The PDK used here is IHP SG13G2 with a modified .lib file: the timing, capacitance and power values were changed, while the .lef, .gds and wire RC files are unchanged. All results below are for the modified .lib, and differ from what the original PDK gives.

**src/rtl/mips_multicycle_core.sv**
```systemverilog
// Multi-cycle MIPS subset core with one shared ALU and one unified req/ready memory port.
// Ports: clk/rst; mem_req/we/addr/wdata/rdata/ready memory handshake; pc_dbg, retire, halted status.
module mips_multicycle_core #(
    parameter logic [31:0] RESET_PC = 32'h0000_0000,
    parameter int          ADDR_W   = 32
) (
    input  logic              clk,
    input  logic              rst,
    output logic              mem_req,
    output logic              mem_we,
    output logic [ADDR_W-1:0] mem_addr,
    output logic [31:0]       mem_wdata,
    input  logic [31:0]       mem_rdata,
    input  logic              mem_ready,
    output logic [31:0]       pc_dbg,
    output logic              retire,
    output logic              halted
);

    typedef enum logic [2:0] {
        S_FETCH, S_DECODE, S_EXEC, S_MEM, S_WB, S_HALT
    } state_t;

    state_t      r_state, w_next;
    logic [31:0] r_pc, r_ir, r_a, r_b, r_alu, r_mdr;
    logic [31:0] r_rf [0:31];

    logic [5:0]  w_op, w_funct;
    logic [4:0]  w_rs, w_rt, w_rd, w_wb_idx;
    logic [31:0] w_imm, w_alu_b, w_alu_y, w_wb_data, w_br_tgt;
    logic        w_is_r, w_is_j, w_is_beq, w_is_bne, w_is_addi, w_is_lw, w_is_sw;
    logic        w_funct_ok, w_legal, w_taken, w_aligned;
    logic        w_req, w_we, w_retire;
    logic [ADDR_W-1:0] w_addr;
    logic [31:0] w_wdata;

    assign w_op      = r_ir[31:26];
    assign w_rs      = r_ir[25:21];
    assign w_rt      = r_ir[20:16];
    assign w_rd      = r_ir[15:11];
    assign w_funct   = r_ir[5:0];
    assign w_imm     = {{16{r_ir[15]}}, r_ir[15:0]};

    assign w_is_r    = (w_op == 6'h00);
    assign w_is_j    = (w_op == 6'h02);
    assign w_is_beq  = (w_op == 6'h04);
    assign w_is_bne  = (w_op == 6'h05);
    assign w_is_addi = (w_op == 6'h08);
    assign w_is_lw   = (w_op == 6'h23);
    assign w_is_sw   = (w_op == 6'h2B);

    always_comb begin
        w_funct_ok = 1'b0;
        unique case (w_funct)
            6'h20, 6'h22, 6'h24, 6'h25, 6'h2A: w_funct_ok = 1'b1;
            default:                           w_funct_ok = 1'b0;
        endcase
    end

    // The all-zero word (sll $0,$0,0) is the only accepted non-ALU R-type: a nop.
    assign w_legal = (w_is_r && (w_funct_ok || r_ir == 32'h0))
                   || w_is_j || w_is_beq || w_is_bne
                   || w_is_addi || w_is_lw || w_is_sw;

    // Single shared ALU: R-type uses B, everything else adds the sign-extended immediate.
    assign w_alu_b = w_is_r ? r_b : w_imm;

    always_comb begin
        w_alu_y = r_a + w_alu_b;
        if (w_is_r) begin
            unique case (w_funct)
                6'h22:   w_alu_y = r_a - w_alu_b;
                6'h24:   w_alu_y = r_a & w_alu_b;
                6'h25:   w_alu_y = r_a | w_alu_b;
                6'h2A:   w_alu_y = {31'b0, $signed(r_a) < $signed(w_alu_b)};
                default: w_alu_y = r_a + w_alu_b;
            endcase
        end
    end

    // r_pc already holds PC+4 once the instruction is fetched.
    assign w_br_tgt  = r_pc + {w_imm[29:0], 2'b00};
    assign w_taken   = (w_is_beq && (r_a == r_b)) || (w_is_bne && (r_a != r_b));
    assign w_aligned = (r_alu[1:0] == 2'b00);
    assign w_wb_idx  = w_is_r ? w_rd : w_rt;
    assign w_wb_data = w_is_lw ? r_mdr : r_alu;

    always_ff @(posedge clk or posedge rst) begin
        if (rst) r_state <= S_FETCH;
        else     r_state <= w_next;
    end

    always_comb begin
        w_next   = r_state;
        w_req    = 1'b0;
        w_we     = 1'b0;
        w_addr   = '0;
        w_wdata  = '0;
        w_retire = 1'b0;
        unique case (r_state)
            S_FETCH: begin
                w_req  = 1'b1;
                w_addr = r_pc[ADDR_W-1:0];
                if (mem_ready) w_next = S_DECODE;
            end
            S_DECODE: w_next = w_legal ? S_EXEC : S_HALT;
            S_EXEC: begin
                if (w_is_beq || w_is_bne || w_is_j) begin
                    w_retire = 1'b1;
                    w_next   = S_FETCH;
                end else if (w_is_lw || w_is_sw) begin
                    w_next = S_MEM;
                end else begin
                    w_next = S_WB;
                end
            end
            S_MEM: begin
                if (!w_aligned) begin
                    w_next = S_HALT;
                end else begin
                    w_req   = 1'b1;
                    w_we    = w_is_sw;
                    w_addr  = r_alu[ADDR_W-1:0];
                    w_wdata = r_b;
                    if (mem_ready) begin
                        w_retire = w_is_sw;
                        w_next   = w_is_sw ? S_FETCH : S_WB;
                    end
                end
            end
            S_WB: begin
                w_retire = 1'b1;
                w_next   = S_FETCH;
            end
            S_HALT:  w_next = S_HALT;
            default: w_next = S_FETCH;
        endcase
    end

    // Reset must drop the bus in the same cycle, so the outputs are gated directly.
    assign mem_req   = w_req & ~rst;
    assign mem_we    = w_we & ~rst;
    assign mem_addr  = rst ? '0 : w_addr;
    assign mem_wdata = rst ? '0 : w_wdata;
    assign retire    = w_retire & ~rst;
    assign halted    = (r_state == S_HALT) & ~rst;
    assign pc_dbg    = r_pc;

    always_ff @(posedge clk or posedge rst) begin
        if (rst) begin
            r_pc  <= RESET_PC;
            r_ir  <= '0;
            r_a   <= '0;
            r_b   <= '0;
            r_alu <= '0;
            r_mdr <= '0;
            for (int i = 0; i < 32; i++) r_rf[i] <= '0;
        end else begin
            unique case (r_state)
                S_FETCH: begin
                    if (mem_ready) begin
                        r_ir <= mem_rdata;
                        r_pc <= r_pc + 32'd4;
                    end
                end
                S_DECODE: begin
                    r_a <= r_rf[w_rs];
                    r_b <= r_rf[w_rt];
                end
                S_EXEC: begin
                    r_alu <= w_alu_y;
                    if (w_taken) r_pc <= w_br_tgt;
                    else if (w_is_j) r_pc <= {r_pc[31:28], r_ir[25:0], 2'b00};
                end
                S_MEM: begin
                    if (w_aligned && mem_ready && w_is_lw) r_mdr <= mem_rdata;
                end
                S_WB: begin
                    // $0 is never written, so it always reads back zero.
                    if (w_wb_idx != 5'd0) r_rf[w_wb_idx] <= w_wb_data;
                end
                default: ;
            endcase
        end
    end

endmodule

```
**config.mk**
```make
export PLATFORM = ihp-sg13g2
export DESIGN_NAME = mips_multicycle_core
export DESIGN_NICKNAME = d
export VERILOG_FILES = /design/src/rtl/mips_multicycle_core.sv
export SDC_FILE = /design/constraint.sdc
export NUM_CORES = 2
export LEC_CHECK = 0
export BUFFER_PORTS_ARGS = -buffer_cell sg13g2_buf_4
export CAP_MARGIN = 5
export CELL_PAD_IN_SITES_DETAIL_PLACEMENT = 0
export CELL_PAD_IN_SITES_GLOBAL_PLACEMENT = 1
export CORE_UTILIZATION = 30
export DETAILED_ROUTE_END_ITERATION = 10
export GPL_ROUTABILITY_DRIVEN = 1
export LIB_FILES = /design/modified/sg13g2_stdcell_typ_1p20V_25C.lib
export PLACE_DENSITY = 0.59
export SLEW_MARGIN = 20
export SYNTH_ARGS = -nofsm -noshare
export SYNTH_HDL_FRONTEND = slang
export SYNTH_SLANG_ARGS = --single-unit
```
**constraint.sdc**
```tcl
create_clock -name clk -period 45.8 [get_ports clk]
set_clock_uncertainty 0.2 [all_clocks]
set_input_delay 9.16 -clock clk [delete_from_list [all_inputs] [get_ports clk]]
set_output_delay 9.16 -clock clk [all_outputs]
set_load 0.01 [all_outputs]
```
**ihp-sg13g2_excerpts/config.mk**
```make
# Excerpt of ihp-sg13g2/config.mk
# A value set with ?= is a default, which the design's own settings replace.
export DONT_USE_CELLS += \
sg13g2_lgcp_1 \
sg13g2_sighold \
sg13g2_slgcp_1 \
sg13g2_dfrbp_2
export MIN_ROUTING_LAYER    ?= Metal2
export MAX_ROUTING_LAYER    ?= Metal5
```
**ihp-sg13g2_excerpts/tech.lef**
```lef
# Excerpt of ihp-sg13g2/lef/sg13g2_tech.lef
LAYER Metal2
  TYPE ROUTING ;
  DIRECTION VERTICAL ;
  PITCH 0.48 ;
  WIDTH 0.20 ;
END Metal2
LAYER Metal3
  TYPE ROUTING ;
  DIRECTION HORIZONTAL ;
  PITCH 0.42 ;
  WIDTH 0.20 ;
END Metal3
LAYER Metal4
  TYPE ROUTING ;
  DIRECTION VERTICAL ;
  PITCH 0.48 ;
  WIDTH 0.20 ;
END Metal4
LAYER Metal5
  TYPE ROUTING ;
  DIRECTION HORIZONTAL ;
  PITCH 0.42 ;
  WIDTH 0.20 ;
END Metal5
# Excerpt of ihp-sg13g2/lef/sg13g2_stdcell.lef
SITE CoreSite
  CLASS CORE ;
  SIZE 0.48 BY 3.78 ;
END CoreSite
```
**ihp-sg13g2_excerpts/setRC.tcl**
```tcl
# Excerpt of ihp-sg13g2/setRC.tcl
# Resistance in kohm and capacitance in pF, per um of wire. Final timing uses extracted values instead.
set_layer_rc -layer Metal2 -resistance 2.53519E-03 -capacitance 1.69121E-04
set_layer_rc -layer Metal3 -resistance 1.54329E-03 -capacitance 1.82832E-04
set_layer_rc -layer Metal4 -resistance 6.31424E-04 -capacitance 1.66454E-04
set_layer_rc -layer Metal5 -resistance 6.84051E-04 -capacitance 8.57431E-05
set_wire_rc -signal -resistance 2.07259E-03 -capacitance 1.73072E-04
set_wire_rc -clock -resistance 2.48603E-03 -capacitance 1.44812E-04
```
**ihp-sg13g2_excerpts/modified/cells.lib**
```liberty
/* modified .lib (not the original values) */
/* An excerpt, not the whole library; the values are the modified ones that the flow read. Cells:
   for some kinds of gate, the type with the most instances after synthesis. Some cells of the worst
   setup path after synthesis are included. Delay tables are given for some arcs of that path, cut
   to the rows and columns near its slews and loads. Where several tables fit an arc's edges, the
   slowest sets its delay; tables that set no delay on this path are left out. Further tables are
   examples, with their first few index points only. Other cells, attributes and tables are omitted.
   */
/* /design/modified/sg13g2_stdcell_typ_1p20V_25C.lib (modified) */
library (sg13g2_stdcell_typ_1p20V_25C) {
  delay_model : table_lookup;
  capacitive_load_unit (1,pf);
  leakage_power_unit : "1pW";
  time_unit : "1ns";
  voltage_unit : "1V";
  nom_voltage : 1.2;
  power_lut_template (POWER_7x7ds1) {
    variable_1 : input_transition_time;
    variable_2 : total_output_net_capacitance;
  }
  lu_table_template (TIMING_DELAY_7x7ds1) {
    variable_1 : input_net_transition;
    variable_2 : total_output_net_capacitance;
  }
  power_lut_template (passive_POWER_7x1ds1) {
    variable_1 : input_transition_time;
  }
  cell (sg13g2_a21oi_1) {
    area : 9.072;
    cell_leakage_power : 275.89;
    pin (Y) {
      direction : "output";
      function : "!((A1*A2)+B1)";
    }
    pin (A1) {
      direction : "input";
      capacitance : 0.00265225;
    }
    pin (A2) {
      direction : "input";
      capacitance : 0.00268355;
    }
    pin (B1) {
      direction : "input";
      capacitance : 0.0025329;
    }
  }
  cell (sg13g2_a22oi_1) {
    area : 10.8486;
    pin (Y) {
      direction : "output";
      function : "!((A1*A2)+(B1*B2))";
      timing () {
        related_pin : "B1";
        timing_sense : negative_unate;
        timing_type : combinational;
        when : "(A1 * !A2)";
        cell_fall (TIMING_DELAY_7x7ds1) {
          index_1 ("0.174, 0.3294, 0.6408");
          index_2 ("0.001, 0.0234");
          values ( \
            "0.147772, 0.368481", \
            "0.186574, 0.463182", \
            "0.236405, 0.610614" \
          );
        }
      }
    }
    pin (A1) {
      direction : "input";
      capacitance : 0.00273118;
    }
    pin (A2) {
      direction : "input";
      capacitance : 0.00272421;
    }
    pin (B1) {
      direction : "input";
      capacitance : 0.00267333;
    }
    pin (B2) {
      direction : "input";
      capacitance : 0.00265354;
    }
  }
  cell (sg13g2_and2_1) {
    area : 9.072;
    cell_leakage_power : 249.074;
    pin (X) {
      direction : "output";
      function : "(A*B)";
      timing () {
        related_pin : "A";
        timing_sense : positive_unate;
        timing_type : combinational;
        cell_rise (TIMING_DELAY_7x7ds1) {
          index_1 ("1.263, 2.5074");
          index_2 ("0.001, 0.0234");
          values ( \
            "0.393304, 0.545797", \
            "0.509156, 0.697271" \
          );
        }
      }
    }
    pin (A) {
      direction : "input";
      capacitance : 0.00244086;
    }
    pin (B) {
      direction : "input";
      capacitance : 0.00243468;
    }
  }
  cell (sg13g2_buf_1) {
    area : 7.2576;
    cell_leakage_power : 238.285;
    pin (X) {
      direction : "output";
      function : "A";
      timing () {
        related_pin : "A";
        timing_sense : positive_unate;
        timing_type : combinational;
        cell_rise (TIMING_DELAY_7x7ds1) {
          index_1 ("0.0186, 0.0966, 0.174, 0.3294, 0.6408, 1.263");
          index_2 ("0.001, 0.0234, 0.039, 0.0648");
          values ( \
            "0.0730603, 0.169513, 0.23357, 0.339304", \
            "0.121972, 0.219365, 0.283526, 0.389094", \
            "0.152568, 0.251045, 0.315084, 0.42083", \
            "0.195375, 0.297975, 0.361893, 0.467162", \
            "0.252922, 0.366042, 0.429412, 0.534546", \
            "0.330399, 0.463303, 0.526558, 0.630853" \
          );
        }
        cell_fall (TIMING_DELAY_7x7ds1) {
          index_1 ("0.0186, 0.0966");
          index_2 ("0.001, 0.0234, 0.039");
          values ( \
            "0.0774665, 0.1586, 0.209878", \
            "0.125658, 0.20894, 0.260315" \
          );
        }
      }
    }
    pin (A) {
      direction : "input";
      capacitance : 0.00203705;
    }
  }
  cell (sg13g2_dfrbpq_1) {
    area : 48.9888;
    cell_leakage_power : 1296.71;
    pin (Q) {
      direction : "output";
      function : "IQ";
      timing () {
        related_pin : "CLK";
        timing_sense : non_unate;
        timing_type : rising_edge;
        cell_rise (TIMING_DELAY_7x7ds1) {
          index_1 ("0.0186, 0.0966");
          index_2 ("0.001, 0.0234, 0.039");
          values ( \
            "0.27042, 0.383292, 0.458229", \
            "0.335418, 0.449284, 0.524422" \
          );
        }
      }
    }
    pin (CLK) {
      direction : "input";
      capacitance : 0.00232653;
      internal_power () {
        rise_power (passive_POWER_7x1ds1) {
          index_1 ("0.0186, 0.0966, 0.174");
          values ( \
            "0.00673855, 0.0065029, 0.00651901" \
          );
        }
      }
    }
    pin (D) {
      direction : "input";
      capacitance : 0.00119248;
    }
    pin (RESET_B) {
      direction : "input";
      capacitance : 0.00427279;
    }
    ff (IQ,IQN) {
      clear : "RESET_B'";
      clocked_on : "CLK";
      next_state : "D";
    }
  }
  cell (sg13g2_inv_1) {
    area : 5.4432;
    cell_leakage_power : 95.7649;
    pin (Y) {
      direction : "output";
      function : "!(A)";
      timing () {
        related_pin : "A";
        timing_sense : negative_unate;
        timing_type : combinational;
        cell_rise (TIMING_DELAY_7x7ds1) {
          index_1 ("0.0966, 0.174");
          index_2 ("0.001, 0.0234, 0.039, 0.0648, 0.108, 0.18, 0.3");
          values ( \
            "0.0621401, 0.198711, 0.268854, 0.380564, 0.566979, 0.879135, 1.39497", \
            "0.0771565, 0.251207, 0.32953, 0.446087, 0.633134, 0.943674, 1.46113" \
          );
        }
      }
    }
    pin (A) {
      direction : "input";
      capacitance : 0.00278143;
    }
  }
  cell (sg13g2_mux4_1) {
    area : 38.1024;
    cell_leakage_power : 836.955;
    pin (X) {
      direction : "output";
      function : "(A0*(!S0*!S1))+(A1*(S0*!S1))+(A2*(!S0*S1))+(A3*(S0*S1))";
      timing () {
        related_pin : "A0";
        timing_sense : positive_unate;
        timing_type : combinational;
        cell_rise (TIMING_DELAY_7x7ds1) {
          index_1 ("0.0186, 0.0966, 0.174");
          index_2 ("0.001, 0.0234, 0.039");
          values ( \
            "0.152617, 0.241064, 0.290978", \
            "0.189195, 0.277792, 0.327724", \
            "0.219783, 0.309432, 0.359388" \
          );
        }
      }
      internal_power () {
        related_pin : "S1";
        rise_power (POWER_7x7ds1) {
          index_1 ("0.0186, 0.0966");
          index_2 ("0.001, 0.0234, 0.039");
          values ( \
            "0.00453625, 0.00471876, 0.00474664", \
            "0.00471522, 0.00493628, 0.0049508" \
          );
        }
      }
    }
    pin (A0) {
      direction : "input";
      capacitance : 0.00258763;
    }
    pin (A1) {
      direction : "input";
      capacitance : 0.00256656;
    }
    pin (A2) {
      direction : "input";
      capacitance : 0.00258638;
    }
    pin (A3) {
      direction : "input";
      capacitance : 0.00264381;
    }
    pin (S0) {
      direction : "input";
      capacitance : 0.00767137;
    }
    pin (S1) {
      direction : "input";
      capacitance : 0.00466679;
    }
  }
  cell (sg13g2_nand2_1) {
    area : 7.2576;
    cell_leakage_power : 214.488;
    pin (Y) {
      direction : "output";
      function : "!(A*B)";
      timing () {
        related_pin : "A";
        timing_sense : negative_unate;
        timing_type : combinational;
        cell_rise (TIMING_DELAY_7x7ds1) {
          index_1 ("0.0186, 0.0966, 0.174");
          index_2 ("0.001, 0.0234");
          values ( \
            "0.0395293, 0.151137", \
            "0.0760477, 0.225353", \
            "0.094272, 0.284156" \
          );
        }
      }
    }
    pin (A) {
      direction : "input";
      capacitance : 0.0024819;
    }
    pin (B) {
      direction : "input";
      capacitance : 0.00256118;
    }
  }
  cell (sg13g2_nor2_1) {
    area : 7.2576;
    cell_leakage_power : 218.918;
    pin (Y) {
      direction : "output";
      function : "!(A+B)";
      timing () {
        related_pin : "A";
        timing_sense : negative_unate;
        timing_type : combinational;
        cell_rise (TIMING_DELAY_7x7ds1) {
          index_1 ("0.0186, 0.0966");
          index_2 ("0.001, 0.0234, 0.039");
          values ( \
            "0.0440453, 0.181563, 0.275831", \
            "0.0688911, 0.214242, 0.308827" \
          );
        }
      }
    }
    pin (A) {
      direction : "input";
      capacitance : 0.00273661;
    }
    pin (B) {
      direction : "input";
      capacitance : 0.00262715;
    }
  }
  cell (sg13g2_o21ai_1) {
    area : 9.072;
    cell_leakage_power : 259.612;
    pin (Y) {
      direction : "output";
      function : "!((A1+A2)*B1)";
      timing () {
        related_pin : "A1";
        timing_sense : negative_unate;
        timing_type : combinational;
        cell_rise (TIMING_DELAY_7x7ds1) {
          index_1 ("0.0186, 0.0966");
          index_2 ("0.001, 0.0234, 0.039");
          values ( \
            "0.121652, 0.407001, 0.602391", \
            "0.173534, 0.465978, 0.661883" \
          );
        }
      }
      internal_power () {
        related_pin : "B1";
        rise_power (POWER_7x7ds1) {
          index_1 ("0.0186, 0.0966, 0.174");
          index_2 ("0.001, 0.0234, 0.039");
          values ( \
            "0.00127734, 0.0016647, 0.00165895", \
            "0.00116167, 0.00148667, 0.00151607", \
            "0.0012735, 0.00137757, 0.00148041" \
          );
        }
      }
    }
    pin (A1) {
      direction : "input";
      capacitance : 0.00323669;
    }
    pin (A2) {
      direction : "input";
      capacitance : 0.00320698;
    }
    pin (B1) {
      direction : "input";
      capacitance : 0.00308124;
    }
  }
  cell (sg13g2_or2_1) {
    area : 9.072;
    cell_leakage_power : 207.96;
    pin (X) {
      direction : "output";
      function : "(A+B)";
      timing () {
        related_pin : "A";
        timing_sense : positive_unate;
        timing_type : combinational;
        cell_rise (TIMING_DELAY_7x7ds1) {
          index_1 ("0.0186, 0.0966, 0.174");
          index_2 ("0.001, 0.0234, 0.039");
          values ( \
            "0.0772224, 0.167607, 0.22711", \
            "0.128137, 0.219238, 0.278814", \
            "0.160971, 0.253264, 0.312783" \
          );
        }
      }
    }
    pin (A) {
      direction : "input";
      capacitance : 0.00261688;
    }
    pin (B) {
      direction : "input";
      capacitance : 0.00243495;
    }
  }
  cell (sg13g2_tielo) {
    area : 7.2576;
    cell_leakage_power : 86.1935;
    pin (L_LO) {
      direction : "output";
      function : "0";
    }
  }
  cell (sg13g2_xnor2_1) {
    area : 14.5152;
    cell_leakage_power : 409.011;
    pin (Y) {
      direction : "output";
      function : "!(A^B)";
      timing () {
        related_pin : "A";
        timing_sense : non_unate;
        timing_type : combinational;
        cell_rise (TIMING_DELAY_7x7ds1) {
          index_1 ("0.0186, 0.0966, 0.174");
          index_2 ("0.001, 0.0234");
          values ( \
            "0.0783304, 0.268438", \
            "0.11799, 0.31476", \
            "0.142628, 0.354768" \
          );
        }
      }
    }
    pin (A) {
      direction : "input";
      capacitance : 0.0053407;
    }
    pin (B) {
      direction : "input";
      capacitance : 0.00483389;
    }
  }
}
```
The following results are with the modified .lib, not the original.
-- After elaboration in Yosys (flattened, before gate mapping)
Cells that the tools add are included.
- flip-flop bits (word level): 1219
- input port bits: 35
- add/sub/neg operators: 4
- mux-type cells: 41
- bitwise logic cells: 10
- reductions and logical operators: 30
- equality and inequality tests: 22
- magnitude comparators: 5
- operators with widths (operator ; count):
    $bwmux 1024 ; 1
    $mux 32 ; 15
    $bmux 32 s5 ; 2
    $demux 32 s5 ; 1
    $pmux 32 s2 ; 2
    $pmux 32 s4 ; 1
    $add 32x32->32 ; 2
    $eq 6x6->1 const B ; 7
    $add 32x3->32 const B ; 1
    $and 32x32->32 ; 1
    $eq 32x32->1 ; 1
    $logic_not 32->1 ; 1
    $lt 32x32->1 ; 1
    $ne 32x32->1 ; 1
    $or 32x32->32 ; 1
    $sub 32x32->32 ; 1
    $mux 28 ; 1
    $mux 3 ; 7
    $ge 6x6->1 const B ; 3
    $not 5->6 ; 3
    $pmux 3 s5 ; 1
    $eq 6x3->1 const B ; 2
    $logic_or 1x1->1 ; 11
    $reduce_and 2->1 ; 4
    other kinds (22) ; 41

-- Longest topological paths before layout
- word-level depth: 13
- mapped depth: 26

-- Worst setup path after synthesis
OpenSTA, ideal clock, no wires.
- path type: input port to output port
- start: input rst
- end: output mem_addr[23]
- arrival: 35.389 ns
- path buffers: 3
- stages on the path: 7
- setup slack: 1.051 ns
- path through: buf_1 inv_1 and2_1 buf_1 buf_1 a22oi_1 inv_1
- word-level cells in the longest chain between the ends: 1
- ends and longest elaborated chain (item ; RTL line ; RTL):
    from (decl) ; 8 ; input logic rst,
    $mux 32 ; 143 ; assign mem_addr = rst ? '0 : w_addr;
    to (decl) ; 11 ; output logic [ADDR_W-1:0] mem_addr,
No other way between the ends.

-- Final worst setup path
- start: input rst
- end: output mem_addr[10]
Same word-level chain as after synthesis.

-- The excerpt's cells in the synthesized netlist
- instances and area (cell ; count ; area of all instances (µm²)):
    dfrbpq_1 ; 1185 ; 58051.7
    o21ai_1 ; 1105 ; 10024.6
    nand2_1 ; 1069 ; 7758.4
    buf_1 ; 835 ; 6060.1
    mux4_1 ; 493 ; 18784.5
    a21oi_1 ; 486 ; 4409.0
    nor2_1 ; 419 ; 3040.9
    a22oi_1 ; 157 ; 1703.2
    inv_1 ; 120 ; 653.2
    xnor2_1 ; 94 ; 1364.4
    and2_1 ; 71 ; 644.1
    or2_1 ; 38 ; 344.7
    tielo ; 1 ; 7.3
    types not in the excerpt (23) ; 975 ; 12203.7
    total ; 7048 ; 125049.8

-- Slew, load and delay along the worst setup path after synthesis
OpenSTA, ideal clock, no wires.
- path type: input port to output port
- input arrival: 9.1600 ns
- arc by arc (cell ; arc ; edges ; input transition (ns) ; load capacitance (pF) ; cell delay (ns) ; output arrival (ns)):
    buf_1 ; A to X ; fall to fall ; 0.0000 ; 0.0220 ; 0.1414 ; 9.3014
    inv_1 ; A to Y ; fall to rise ; 0.1110 ; 5.0781 ; 21.9584 ; 31.2598
    and2_1 ; A to X ; rise to rise ; 31.7325 ; 0.0021 ; 3.2786 ; 34.5385
    buf_1 ; A to X ; rise to rise ; 0.9193 ; 0.0062 ; 0.3159 ; 34.8543
    buf_1 ; A to X ; rise to rise ; 0.0894 ; 0.0279 ; 0.2334 ; 35.0877
    a22oi_1 ; B1 to Y ; rise to fall ; 0.1797 ; 0.0027 ; 0.1664 ; 35.2542
    inv_1 ; A to Y ; fall to rise ; 0.1415 ; 0.0100 ; 0.1345 ; 35.3886
- arrival: 35.3886 ns
- data required time: 36.4400 ns
- setup slack: 1.0514 ns

The following results are with the modified .lib, not the original.
==> results_tabular.tex <==
\begin{tabular}{lr}
\hline
Metric & Value \\
\hline
\multicolumn{2}{l}{\textbf{Timing}} \\
Setup TNS Final & 0 ns \\
Worst slew margin relative to its limit & 0.359 \\
Slew at the pin closest to its max-slew limit & 1.61 ns \\
Final critical-path share of the clock period & 0.449 \\
Max-fanout violation count & 1 \\
Number of failing setup endpoints in the final timing report & 0 \\
Max-slew violation count & 0 \\
Minimum period implied by the final worst setup slack & 20.55 ns \\
Maximum clock frequency & roughly 0.049 GHz \\
Final Hold Violating Endpoints & 0 \\
Setup repair after global routing missed its margin & false \\
\multicolumn{2}{l}{\textbf{Logic synthesis}} \\
Count of state elements after synthesis & 1,185 \\
Average size of a mapped cell & 17.7 um\^{}2 \\
Cell type with the largest total area after synthesis & sg13g2\_dfrbpq\_1 \\
Simple-gate share of the synthesized area & 0.133 \\
Post-synthesis instance total & 7,048 \\
Multiplexer fraction of the synthesized cell area & 0.178 \\
Ranking of synthesized cells by instance count & sg13g2\_dfrbpq\_1, sg13g2\_o21ai\_1, sg13g2\_nand2\_1, sg13g2\_buf\_1, sg13g2\_mux4\_1 \\
Count of yosys warnings during synthesis & 1 \\
Cell types occupying the most area after synthesis & sg13g2\_dfrbpq\_1, sg13g2\_mux4\_1, sg13g2\_o21ai\_1 \\
Post-synthesis cell type count & 36 \\
Compound-Gate Fraction of Synth Area & 0.146 \\
Cell with the most instances after synthesis & sg13g2\_dfrbpq\_1 \\
Combinational family with the most area after synthesis & multiplexers \\
Xor and xnor area share after synthesis & 0.0165 \\
Post-synth top area share & 0.464 \\
Share of synthesized area occupied by flip-flops and latches & 0.464 \\
Synthesized area & 0.125 mm\^{}2 \\
Post-synth top flop & sg13g2\_dfrbpq\_1 \\
\multicolumn{2}{l}{\textbf{Routing}} \\
Violation count after the first detailed-route iteration & around 4k \\
Routed wl Metal4 & 14,600 um \\
Average via count per standard cell & 7.62 \\
Routed vias & 57.7k \\
Number of antenna-violating nets in the routed design & 0 \\
Average routed wire per standard cell & 48.5 um \\
Number of optimization iterations in the first detailed-route pass & 5 \\
Residual DRC & 0 \\
Highest metal used & Metal5 \\
Metal3 wire length & 173,000 um \\
Metal2 Routed Length & 179,000 um \\
Total wire length & 367,000 um \\
\multicolumn{2}{l}{\textbf{Critical path}} \\
Endpoint arrival time on the critical path & between 10 and 15 ns \\
Critical-path cell with the highest stage delay & sg13g2\_and2\_1 \\
Most Frequent Cell on Critical Path & sg13g2\_buf\_1 \\
Worst Path Buf+Inv & 7 \\
Largest stage delay, worst path & 0.34 ns \\
Kind of critical path & input port to primary output \\
Largest fanout on the critical path & 8 \\
Cell family with the largest share of critical-path delay & buffers and inverters \\
Type of element launching the critical path & input port \\
CP required & 36.44 ns \\
Critical Path, Cell by Cell & buf\_4 -> inv\_1 -> and2\_1 -> buf\_1 -> buf\_1 -> buf\_1 -> a22oi\_1 -> inv\_1 -> buf\_4 \\
Critical Path Sink Type & primary output \\
\multicolumn{2}{l}{\textbf{Layout}} \\
Number of diodes added for antenna fixing & 0 \\
Final standard cell count with taps included and fillers excluded & around 7.6k \\
Layout Area Growth over Synthesis & 9.83\% \\
Share of final-layout standard cells stronger than drive strength 1 & 0.0470 \\
Total number of nets in the final design & 7,598 \\
\multicolumn{2}{l}{\textbf{Global route}} \\
Global-route total usage across every layer & 0.0985 \\
First-pass GRT wire length & 510,000 um \\
Vias in the first global route & 57.1k \\
Initial antenna violation count & 2 \\
Maximum number of pins on one net before global-route repair & 17 \\
GRT overflow & 0 \\
\multicolumn{2}{l}{\textbf{Floorplanning}} \\
Die boundary height & 681 um \\
I/O pin cnt & 135 \\
Area of the die & 0.463 mm\^{}2 \\
Core Rows & 170 \\
Initial Utilization & 0.302 \\
Die boundary width & 681 um \\
TAP cells & 0 \\
Placeable core area & just over 0.4 mm\^{}2 \\
\multicolumn{2}{l}{\textbf{Clocking}} \\
\# hold bufs at CTS & 0 \\
Cell at the root of the clock tree & sg13g2\_buf\_16 \\
Maximum level of the CTS H-tree & 5 \\
Number of clock sinks seen by CTS & approximately 1.2k \\
Number of buffers inserted to repair setup after CTS & 0 \\
Clock transition at the registers of the reported paths & 0.04 ns \\
Total CTS buffers & 198 \\
CTS tree & built \\
Maximum count of clock buffers along a single path & 4 \\
Clock latency of the later-clocked register in the worst-skew pair & 0.68 ns \\
Post-CTS resize count & 0 \\
\multicolumn{2}{l}{\textbf{Pwr}} \\
Total power per unit cell area & 25.4 mW/mm\^{}2 \\
Leakage & 28,300 nW \\
Worst IR drop on VDD & 966 uV \\
Pwr Total & 3.49 mW \\
\multicolumn{2}{l}{\textbf{Status}} \\
Failing checks & fanout limit \\
Run status & complete, but fails checks \\
\multicolumn{2}{l}{\textbf{Hold path}} \\
Kind of path behind the tightest hold check & register to register \\
\multicolumn{2}{l}{\textbf{Place}} \\
DP Cell Count & roughly 7.4k \\
Routability cong. & 0.482 \\
Detailed placer's ending HPWL & 286,000 um \\
Port Buffers & 130 \\
\multicolumn{2}{l}{\textbf{Flow run}} \\
Max-capacitance violation count & 0 \\
\hline
\end{tabular}
==> state kept, by name, indices dropped and copies added (netlist names) <==
name,cells
r_rf,992
r_a,32
r_alu,32
r_b,32
r_ir,32
r_mdr,32
pc_dbg,30
r_state,3
==> power breakdown <==
part / switching [mW] / internal [mW]
combinational: 0.902 / 0.556
sequential: 0.189 / 1.12
clock: 0.319 / 0.377
total: 1.41 / 2.05
==> final timing paths <==
path / from / to / slack (ns) / depth (start not counted)
min in group asynchronous: rst / r_b[9] / 8.97 / 2
setup / recovery: rst / mem_addr[10] / 25.25 / 9
setup reg to reg: r_ir[31] / r_alu[28] / 37.24 / 19
hold reg to reg: r_mdr[21] / r_mdr[21] / 0.30 / 1
hold / removal: r_mdr[21] / r_mdr[21] / 0.30 / 1
max in group asynchronous: rst / r_rf[493] / 32.99 / 11
==> layout by cell type, fill, tap and decap left out, types with 5 or more instances in the layout <==
cell and instances:
sg13g2_or2_1 38, sg13g2_nand3_1 96, sg13g2_mux4_1 493, sg13g2_nor4_1 33
sg13g2_mux2_1 194, sg13g2_a21o_1 63, sg13g2_nor2b_1 72, sg13g2_a21oi_1 486
sg13g2_buf_1 1101, sg13g2_nor3_1 81, sg13g2_xor2_1 48, sg13g2_and3_1 12
sg13g2_or3_1 12, sg13g2_o21ai_1 1105, sg13g2_inv_1 120, sg13g2_buf_16 209
sg13g2_a22oi_1 157, sg13g2_dfrbpq_1 1185, sg13g2_nand2_2 5, sg13g2_buf_4 130
sg13g2_xnor2_1 94, sg13g2_and2_1 71, sg13g2_or4_1 8, sg13g2_nand4_1 43
sg13g2_nor2_1 419, sg13g2_a21oi_2 7, sg13g2_nand2b_1 125, sg13g2_a221oi_1 81
sg13g2_nand2_1 1069
==> final cells by class <==
class / count / area [um^2]
Inverter: 120 / 653
Clock buffer: 209 / 9480
Tie cell: 4 / 29.0
Sequential cell: 1185 / 58100
Timing Repair Buffer: 1231 / 9880
Multi-Input combinational cell: 4823 / 59200
Fill cell: 26546 / 277000
Clock inverter: 2 / 18.1
==> through the flow <==
stage,instance area [um^2],utilization,worst slack [ns],hold slack [ns]
after floorplan,125000,-,1.05,0.261
after global placement,128000,0.308,25.30,0.277
after detailed placement,128000,0.308,25.24,0.279
after CTS,137000,0.331,25.24,0.299
after global routing,137000,0.331,25.05,0.307
final,137000,0.331,25.25,0.296
==> metal layers <==
metal,track usage,vias up
Metal1,-,27428
Metal2,0.228,28644
Metal5,0.000559,-
Metal4,0.00339,36
Metal3,0.167,1609
==> kinds of logic (layout without fill, tap and decap cells) <==
logic type,count (synthesis),count (layout)
AO/OA/AOI/OAI,1900,1900
buffers and inverters,1039,1562
other,1,4
flip-flops,1185,1185
AND/OR/NAND/NOR,2094,2094
multiplexers,687,687
XOR/XNOR,142,142
Power figures use the tool's default switching activity.
